<file path="src/rtl/seq_divider_32by16_pkg.sv">
// Shared widths, FSM encoding and constants for the
// 32-by-16 sequential restoring divider.
package seq_divider_32by16_pkg;
    localparam int W  = 16;
    localparam int CW = $clog2(W) + 1;

    localparam logic [W-1:0]  ALL_ONES = '1;
    localparam logic [CW-1:0] CNT_LAST = CW'(W - 1);

    localparam logic [1:0] IDLE = 2'd0;
    localparam logic [1:0] CALC = 2'd1;
    localparam logic [1:0] DONE = 2'd2;
endpackage

</file>
<file path="src/rtl/seq_divider_32by16_if.sv">
// Request/result bundle between a divider client
// and the divider.
interface seq_divider_32by16_if;
    import seq_divider_32by16_pkg::*;

    logic           start;
    logic [2*W-1:0] dividend;
    logic [W-1:0]   divisor;
    logic           busy;
    logic           done;
    logic [W-1:0]   quotient;
    logic [W-1:0]   remainder;
    logic           div_by_zero;
    logic           overflow;

    modport master (
        output start, dividend, divisor,
        input  busy, done, quotient, remainder,
        input  div_by_zero, overflow
    );

    modport slave (
        input  start, dividend, divisor,
        output busy, done, quotient, remainder,
        output div_by_zero, overflow
    );
endinterface

</file>
<file path="src/rtl/seq_divider_32by16_div_step.sv">
// One restoring-division step: trial subtract of the
// divisor from the shifted partial remainder.
module seq_divider_32by16_div_step
    import seq_divider_32by16_pkg::*;
(
    input  logic [W:0]   i_t,
    input  logic [W-1:0] i_dvsr,
    output logic [W:0]   o_r,
    output logic         o_qbit
);
    logic [W:0] w_dvsr;
    logic [W:0] w_diff;

    assign w_dvsr = {1'b0, i_dvsr};
    assign w_diff = i_t - w_dvsr;
    assign o_qbit = (i_t >= w_dvsr);
    assign o_r    = o_qbit ? w_diff : i_t;
endmodule

</file>
<file path="src/rtl/seq_divider_32by16.sv">
// Iterative restoring divider, one quotient bit per
// clock, with divide-by-zero and overflow precheck.
module seq_divider_32by16
    import seq_divider_32by16_pkg::*;
(
    input  logic                  clk,
    input  logic                  rst_n,
    seq_divider_32by16_if.slave   bus
);
    logic [1:0]    r_state;
    logic [W:0]    r_rem;
    logic [W-1:0]  r_q;
    logic [W-1:0]  r_dvsr;
    logic [CW-1:0] r_cnt;
    logic [W-1:0]  r_quot;
    logic [W-1:0]  r_remo;
    logic          r_dbz;
    logic          r_ovf;

    logic          w_accept;
    logic [W-1:0]  w_hi;
    logic          w_zero;
    logic          w_big;
    logic [W:0]    w_t;
    logic [W:0]    w_r;
    logic          w_qbit;
    logic [W-1:0]  w_qnext;

    assign w_hi     = bus.dividend[2*W-1:W];
    assign w_zero   = (bus.divisor == '0);
    assign w_big    = (w_hi >= bus.divisor);
    assign w_accept = bus.start &&
                      (r_state == IDLE || r_state == DONE);

    assign w_t     = {r_rem[W-1:0], r_q[W-1]};
    assign w_qnext = {r_q[W-2:0], w_qbit};

    seq_divider_32by16_div_step u_step (
        .i_t    (w_t),
        .i_dvsr (r_dvsr),
        .o_r    (w_r),
        .o_qbit (w_qbit)
    );

    always_ff @(posedge clk or negedge rst_n) begin
        if (!rst_n) begin
            r_state <= IDLE;
            r_rem   <= '0;
            r_q     <= '0;
            r_dvsr  <= '0;
            r_cnt   <= '0;
            r_quot  <= '0;
            r_remo  <= '0;
            r_dbz   <= 1'b0;
            r_ovf   <= 1'b0;
        end else if (w_accept) begin
            r_dbz <= 1'b0;
            r_ovf <= 1'b0;
            if (w_zero) begin
                r_dbz   <= 1'b1;
                r_quot  <= ALL_ONES;
                r_remo  <= bus.dividend[W-1:0];
                r_state <= DONE;
            end else if (w_big) begin
                r_ovf   <= 1'b1;
                r_quot  <= ALL_ONES;
                r_remo  <= '0;
                r_state <= DONE;
            end else begin
                r_rem   <= {1'b0, w_hi};
                r_q     <= bus.dividend[W-1:0];
                r_dvsr  <= bus.divisor;
                r_cnt   <= '0;
                r_state <= CALC;
            end
        end else begin
            case (r_state)
                CALC: begin
                    r_rem <= w_r;
                    r_q   <= w_qnext;
                    r_cnt <= r_cnt + 1'b1;
                    if (r_cnt == CNT_LAST) begin
                        r_quot  <= w_qnext;
                        r_remo  <= w_r[W-1:0];
                        r_state <= DONE;
                    end
                end
                DONE:    r_state <= IDLE;
                default: r_state <= IDLE;
            endcase
        end
    end

    assign bus.busy        = (r_state == CALC);
    assign bus.done        = (r_state == DONE);
    assign bus.quotient    = r_quot;
    assign bus.remainder   = r_remo;
    assign bus.div_by_zero = r_dbz;
    assign bus.overflow    = r_ovf;
endmodule

</file>
<file path="src/flat_wrapper.sv">
// flat-port wrapper written by rule: the top's interface ports become plain ports
module seq_divider_32by16_flat import seq_divider_32by16_pkg::*;
  (clk, rst_n, bus_start, bus_dividend, bus_divisor, bus_busy, bus_done, bus_quotient, bus_remainder, bus_div_by_zero, bus_overflow);
  seq_divider_32by16_if bus_i ();
  input  logic clk;
  input  logic rst_n;
  input wire logic [$bits(bus_i.start)-1:0] bus_start;
  input wire logic [$bits(bus_i.dividend)-1:0] bus_dividend;
  input wire logic [$bits(bus_i.divisor)-1:0] bus_divisor;
  output wire logic [$bits(bus_i.busy)-1:0] bus_busy;
  output wire logic [$bits(bus_i.done)-1:0] bus_done;
  output wire logic [$bits(bus_i.quotient)-1:0] bus_quotient;
  output wire logic [$bits(bus_i.remainder)-1:0] bus_remainder;
  output wire logic [$bits(bus_i.div_by_zero)-1:0] bus_div_by_zero;
  output wire logic [$bits(bus_i.overflow)-1:0] bus_overflow;
  assign bus_i.start = bus_start;
  assign bus_i.dividend = bus_dividend;
  assign bus_i.divisor = bus_divisor;
  assign bus_busy = bus_i.busy;
  assign bus_done = bus_i.done;
  assign bus_quotient = bus_i.quotient;
  assign bus_remainder = bus_i.remainder;
  assign bus_div_by_zero = bus_i.div_by_zero;
  assign bus_overflow = bus_i.overflow;
  seq_divider_32by16 u_core (.clk(clk), .rst_n(rst_n), .bus(bus_i));
endmodule
</file>
<file path="config.mk">
export PLATFORM = ihp-sg13g2
export DESIGN_NAME = seq_divider_32by16_flat
export DESIGN_NICKNAME = d
export VERILOG_FILES = /design/src/rtl/seq_divider_32by16_pkg.sv /design/src/rtl/seq_divider_32by16_if.sv /design/src/rtl/seq_divider_32by16_div_step.sv /design/src/rtl/seq_divider_32by16.sv /design/src/flat_wrapper.sv
export SDC_FILE = /design/constraint.sdc
export NUM_CORES = 1
export LEC_CHECK = 0
export CAP_MARGIN = 10
export CORE_ASPECT_RATIO = 0.9
export CORE_MARGIN = 20
export CORE_UTILIZATION = 45
export CTS_CLUSTER_DIAMETER = 60
export DETAILED_ROUTE_END_ITERATION = 12
export DONT_BUFFER_PORTS = 1
export PLACE_DENSITY_LB_ADDON = 0.12
export SLEW_MARGIN = 20
export SYNTH_ARGS = -nofsm -noshare
export SYNTH_HDL_FRONTEND = slang
export SYNTH_SLANG_ARGS = --single-unit
</file>
<file path="constraint.sdc">
create_clock -name clk -period 1.83 [get_ports clk]
set_input_delay 0.366 -clock clk [delete_from_list [all_inputs] [get_ports clk]]
set_output_delay 0.366 -clock clk [all_outputs]
set_load 0.02 [all_outputs]
</file>
==> summary.txt, run 1 <==
Cells and area
  • Area delta synth->final: 17.68%
  • Final-stage net count: around 840
  • Ant. Diodes: 0
  • Layout cell share with drive strength beyond 1: 0.1043
  • Fillers: between 1000 and 1500
  • Post-layout util: 0.5525
  • Layout Cells excl Fill: ~800

Logic synthesis
  • Synthesis-stage register bit count: 89
  • Main synth FF type: dfrbpq_1
  • Synth Area per Inst: around 15 sq um
  • Ys Warns: 1
  • Synth top area cells: dfrbpq_1, a221oi_1, nor2_1, a21oi_1, inv_1
  • Seq/Total Area, Yosys: 0.4348
  • Leading area contributor after synthesis: dfrbpq_1
  • Synth top cells by count: dfrbpq_1, inv_1, nor2_1
  • Post-synth design cell area: 0.01003 sq mm
  • Net Count, Synth: just over 700
  • Unique cell type count in the Yosys netlist: 34
  • Count leader, synth: dfrbpq_1
  • Synth top area share: 0.4348
  • Post-Syn Instances: between 600 and 700

Detailed routing
  • DRC viols: 0
  • WL final: around 25 mm
  • Routed vias: 5384
  • WL Metal4: around 990 microns
  • Metal3 WL: about 11 mm
  • Vias per inst: 6.764
  • Per-cell routed wire length: a little over 30 microns
  • ANT nets after route: 0
  • Initial DRC count: 341
  • Metal2 WL: approximately 12 mm
  • DRT Pass-1 Iters: 5

Critical path
  • Crit end category: register
  • Critical path data arrival time: 2040 ps
  • Required @ worst endpoint: about 2000 ps
  • Kind of critical path: reg -> reg
  • Worst Path Max Fanout: 7
  • Setup slack, reg-to-reg: -60 ps
  • Element type at the critical path start: register

Floorplan
  • I/O pins: 87
  • Rows: 36
  • DIE AREA: approximately 0.036 sq mm
  • Core ar.: ~0.021 sq mm
  • Die width: 197.4 microns
  • Starting density of the core: 0.4695
  • N_taps: 0
  • Chip Height: roughly 180 microns

GRT
  • Overflow left after global routing: 0
  • GR Util All Layers: 0.09131
  • First-pass GRT wire length: approximately 37 mm
  • Largest net degree at the start of global routing: 90
  • Vias in the first global route: approximately 5300
  • Initial antenna violation count: 0

Pwr
  • Leak: between 0.6 and 0.7 uW
  • Pwr dens: 970.7 mW/mm^2
  • Power Total: around 11000 uW
  • Peak supply drop: around 18 mV

STA
  • Clock skew: between 5 and 6 ps
  • Slew Limit Fails: 0
  • Final worst setup slack: -58.17 ps
  • Final Critical Period: 1888 ps
  • Setup-failing EPs final: 20
  • Final period util: 1.032
  • Worst-margin pin slew: between 200 and 300 ps
  • Max-fanout violation count: 1
  • Unrepaired setup endpoints after global routing: yes
  • Max_slew headroom: 0.8828
  • Worst hold-check slack: about 170 ps
  • Max Fclk: approximately 530 MHz
  • Final hold violation count: 0
  • Setup TNS: -472.9 ps

Clock tree
  • Hold_buf cts: 0
  • CTS Buffer Depth: 2
  • H-Tree Depth: 4
  • CTS root buf: buf_8
  • Clk pin slew, worst setup/hold paths: about 30 ps
  • Total clock sinks: a little under 90
  • CTS Buf Count: 17
  • CTS tree: done
  • Skew-Pair Late Insertion Delay: roughly 300 ps

Status
  • Failing checks: max-fanout violations, negative setup slack
  • Status: finished, violations left

Hold path
  • Hold WC Path Type: in -> async

Placed design
  • Routability cong.: approximately 0.53
  • # port buffers: 0
  • Inst Count DP: between 700 and 800
  • Post-DP HPWL: 19.46 mm

Run
  • Max Cap Violations: 0
## cell families after synthesis
group | share of synthesized area
simple gates | 0.2099
compound gates | 0.2074
buf+inv | 0.08993
flops | 0.4348
xor+xnor | 0.02895
mux | 0.02895
## what timing repair did
action / CTS / global route
setup buffers: 10 / 9
setup endpoints to repair: 27 / 34
gates resized for setup: 13 / 21
pin swaps: 14 / 28
## final cells by class
cell class                 instances  area, sq um  area share
multi-input combinational        458         4841      0.4102
sequential                        89         4369      0.3702
clock inverter                     7        38.10    0.003229
clock buffer                      17        749.3     0.06350
timing repair buffer             149         1383      0.1172
inverter                          76        420.9     0.03567
## where the power goes
group	switching, uW	internal (uW)
Clock	629	1320
Combinational	2740	2450
Sequential	552	3760
## worst max-delay path, stage by stage (launching register included)
cell and delay (ps):
dfrbpq_2 200, nor2b_2 120, a221oi_1 80, buf_2 110, nor4_2 150, nor4_2 80
buf_2 100, a221oi_1 200, o21ai_1 140, buf_2 150, buf_2 100, a21o_1 110
and4_1 100, a221oi_1 120
## metrics by stage
stage / setup slack (ps) / area (sq um)
floorplan: 6.574 / 10030
global placement: -192.6 / 10720
detailed placement: -177.5 / 10720
CTS: -18.55 / 11640
global route: -166.9 / 11800
finish: -58.17 / 11800
## state kept, by name (all words and copies together) (netlist names)
name / count
u_core.bus.overflow: 1
u_core.bus.remainder: 16
u_core.bus.quotient: 16
u_core.r_cnt: 5
u_core.r_dvsr: 16
u_core.r_rem: 16
u_core.bus.div_by_zero: 1
u_core.r_state: 2
u_core.r_q: 16
## cell usage in the layout, fill, tap and decap left out, types with 17 or more instances in the layout
master,synthesis,final
a21o_1,17,17
a21oi_1,47,45
a221oi_1,49,49
a22oi_1,31,31
buf_1,30,107
buf_2,7,19
dfrbpq_1,89,84
inv_1,75,81
nand2_1,29,27
nand2b_1,22,22
nand3_1,22,22
nor2_1,64,64
nor2b_1,22,20
nor3_1,24,22
o21ai_1,43,43
## final timing paths
kind | startpoint | cells past startpoint | to
worst min-delay path | rst_n | 0 | u_core.bus.remainder[11]
worst min register to register | u_core.r_q[13] | 2 | u_core.r_q[13]
worst max-delay path | u_core.r_dvsr[0] | 13 | u_core.r_rem[6]
worst max register to register | u_core.r_dvsr[0] | 13 | u_core.r_rem[6]
max in group asynchronous | rst_n | 0 | u_core.r_rem[8]
min in group clk | bus_divisor[7] | 1 | u_core.r_dvsr[7]
## per-layer routing
layer / GRT usage / part of all wire / vias up
Metal4: 0.001479 / 0.040 / 2
Metal5: 0 / 0.00020 / -
Metal2: 0.2212 / 0.50 / 2510
Metal1: - / - / 2714
Metal3: 0.1503 / 0.46 / 158
No activity file was read; power rests on OpenSTA's default activity.
==> run 2: changes to the inputs <==
--- a/config.mk
+++ b/config.mk
@@ -5,6 +5,7 @@
 export SDC_FILE = /design/constraint.sdc
 export NUM_CORES = 1
 export LEC_CHECK = 0
+export ABC_CLOCK_PERIOD_IN_PS = 1830
 export CAP_MARGIN = 10
 export CORE_ASPECT_RATIO = 0.9
 export CORE_MARGIN = 20
@@ -12,7 +13,6 @@
 export CTS_CLUSTER_DIAMETER = 60
 export DETAILED_ROUTE_END_ITERATION = 12
 export DONT_BUFFER_PORTS = 1
-export PLACE_DENSITY_LB_ADDON = 0.12
 export SLEW_MARGIN = 20
 export SYNTH_ARGS = -nofsm -noshare
 export SYNTH_HDL_FRONTEND = slang
==> summary.txt, run 2 (same netlist as run 1, synthesis figures left out) <==
Status
  • Status: finished, violations left
  • Failing checks: max-fanout violations, negative setup slack

Placed design
  • Routability cong.: 0.5276
  • # port buffers: 0
  • Post-DP HPWL: 19.54 mm

STA
  • Max-fanout violation count: 1
  • Slew Limit Fails: 0
  • Setup-failing EPs final: 31
  • Final Critical Period: between 1500 and 2000 ps
  • Max_slew headroom: 0.8691
  • Clock skew: 9.702 ps
  • Setup TNS: -2229 ps
  • Final worst setup slack: -130.8 ps
  • Max Fclk: about 500 MHz
  • Worst-margin pin slew: between 300 and 400 ps
  • Final hold violation count: 0
  • Final period util: 1.071
  • Unrepaired setup endpoints after global routing: yes

Critical path
  • Required @ worst endpoint: approximately 2000 ps
  • Element type at the critical path start: register
  • Worst Path Max Fanout: 7
  • Worst setup startpoint: u_core.r_dvsr[0]
  • CP endpoint: u_core.r_rem[4]
  • Critical path data arrival time: 2110 ps
  • FF-to-FF End: u_core.r_rem[4]
  • Setup slack, reg-to-reg: -130 ps
  • RR Startpoint: u_core.r_dvsr[0]
  • Kind of critical path: reg -> reg
  • Crit end category: register
  • R2r worst-path depth: 13

Clock tree
  • H-Tree Depth: 4
  • Total clock sinks: 89
  • Skew-Pair Late Insertion Delay: roughly 300 ps
  • CTS Buffer Depth: 2
  • Clk pin slew, worst setup/hold paths: about 30 ps
  • CTS tree: done
  • Hold_buf cts: 0
  • CTS root buf: buf_8
  • CTS Buf Count: 17

Detailed routing
  • WL final: 24.89 mm
  • ANT nets after route: 0
  • WL Metal4: around 1.1 mm
  • Metal2 WL: between 10 and 15 mm
  • Metal3 WL: about 11 mm
  • Initial DRC count: ~370
  • Routed vias: around 5600
  • Vias per inst: roughly 7.0
  • DRC viols: 0
  • Highest routed layer: Metal5
  • DRT Pass-1 Iters: 5
  • Per-cell routed wire length: between 30 and 40 microns

Floorplan
  • Chip Height: 181.6 microns
  • I/O pins: 87
  • Core ar.: around 0.021 sq mm
  • N_taps: 0
  • DIE AREA: roughly 0.036 sq mm
  • Starting density of the core: 0.4695
  • Die width: 197.4 microns
  • Rows: 36

Pwr
  • Leak: 0.6733 uW
  • Pwr dens: 970.4 mW/mm^2
  • Power Total: about 11000 uW
  • Peak supply drop: 11.54 mV

GRT
  • Overflow left after global routing: 0
  • Initial antenna violation count: 0
  • GR Util All Layers: 0.09258
  • Largest net degree at the start of global routing: 90
  • First-pass GRT wire length: around 38 mm
  • Vias in the first global route: about 5400

Hold path
  • Hold WC Path Type: in -> async

Run
  • Max Cap Violations: 0

Cells and area
  • Final-stage net count: between 800 and 900
  • Ant. Diodes: 0
  • Fillers: about 1200
  • Layout cell share with drive strength beyond 1: 0.08532
  • Area delta synth->final: 16.57%
  • Commonest non-fill, non-tap cell in the layout: buf_1
  • Most frequent cells in the layout: buf_1, dfrbpq_1, inv_1, nor2_1, a221oi_1
==> run 2: changes by cell type in the layout (fill, tap and decap cells not counted), moves of 2 or more <==
cell / before / now
nor2b_1: 20 / 22
buf_4: 12 / 8
buf_8: 12 / 6
buf_1: 107 / 117
nor2b_2: 3 / 1
==> run 2: stage by stage <==
stage | util | setup slack (ps) | area, sq um | instances | hold WS [ps]
2_1_floorplan | - | 6.574 | 10030 | 668 | 281.0
3_3_place_gp | 0.5009 | -110.4 | 10700 | 761 | 300.3
3_5_place_dp | 0.5009 | -176.1 | 10700 | 761 | 304.6
4_1_cts | 0.5447 | -84.45 | 11630 | 795 | 167.3
5_1_grt | 0.5473 | -254.6 | 11690 | 797 | 164.1
6_report | 0.5473 | -130.8 | 11690 | 797 | 173.1
==> run 2: repair_timing <==
action,in CTS,in global routing
gates resized for setup,12,8
pin swaps,17,28
endpoints found under the hold margin,0,0
setup buffers,10,7
endpoints found under the setup margin,32,35
==> run 2: power breakdown <==
part | internal [uW] | switching [uW] | total [uW]
clock | 1320 | 628 | 1950
combinational | 2310 | 2770 | 5080
sequential | 3760 | 550 | 4310
==> run 2: worst min path at each step <==
stage,startpoint,to,cells past startpoint
finish,rst_n,u_core.bus.remainder[13],0
global route,bus_divisor[7],u_core.r_dvsr[7],1
CTS,bus_divisor[1],u_core.r_dvsr[1],1
detailed placement,u_core.r_q[9],u_core.r_q[9],2
global placement,u_core.r_q[2],u_core.r_q[2],2
floorplan,u_core.r_dvsr[5],u_core.r_dvsr[5],2
==> run 2: critical path, cell delays in order (launching register included) <==
cell and delay, ps:
dfrbpq_2 190, nor2b_2 80, a221oi_1 170, buf_2 140
nor4_2 60, nor4_2 240, a221oi_1 160, o21ai_1 120
buf_8 140, buf_16 80, nand3_1 90, xor2_1 140
buf_1 90, a221oi_1 120
==> run 2: per-layer routing <==
| metal | GRT usage | vias to the layer above |
|---|---|---|
| Metal1 | - | 2703 |
| Metal2 | 0.2214 | 2610 |
| Metal3 | 0.1515 | 223 |
| Metal4 | 0.003205 | 14 |
| Metal5 | 0.001846 | - |
==> run 2: cell type report <==
| class | instances | area, sq um | area share |
|---|---|---|---|
| clock buffer | 17 | 749.3 | 0.06410 |
| multi-input combinational | 458 | 4814 | 0.4118 |
| clock inverter | 7 | 38.10 | 0.003259 |
| inverter | 76 | 419.1 | 0.03585 |
| sequential | 89 | 4369 | 0.3737 |
| timing repair buffer | 150 | 1301 | 0.1113 |
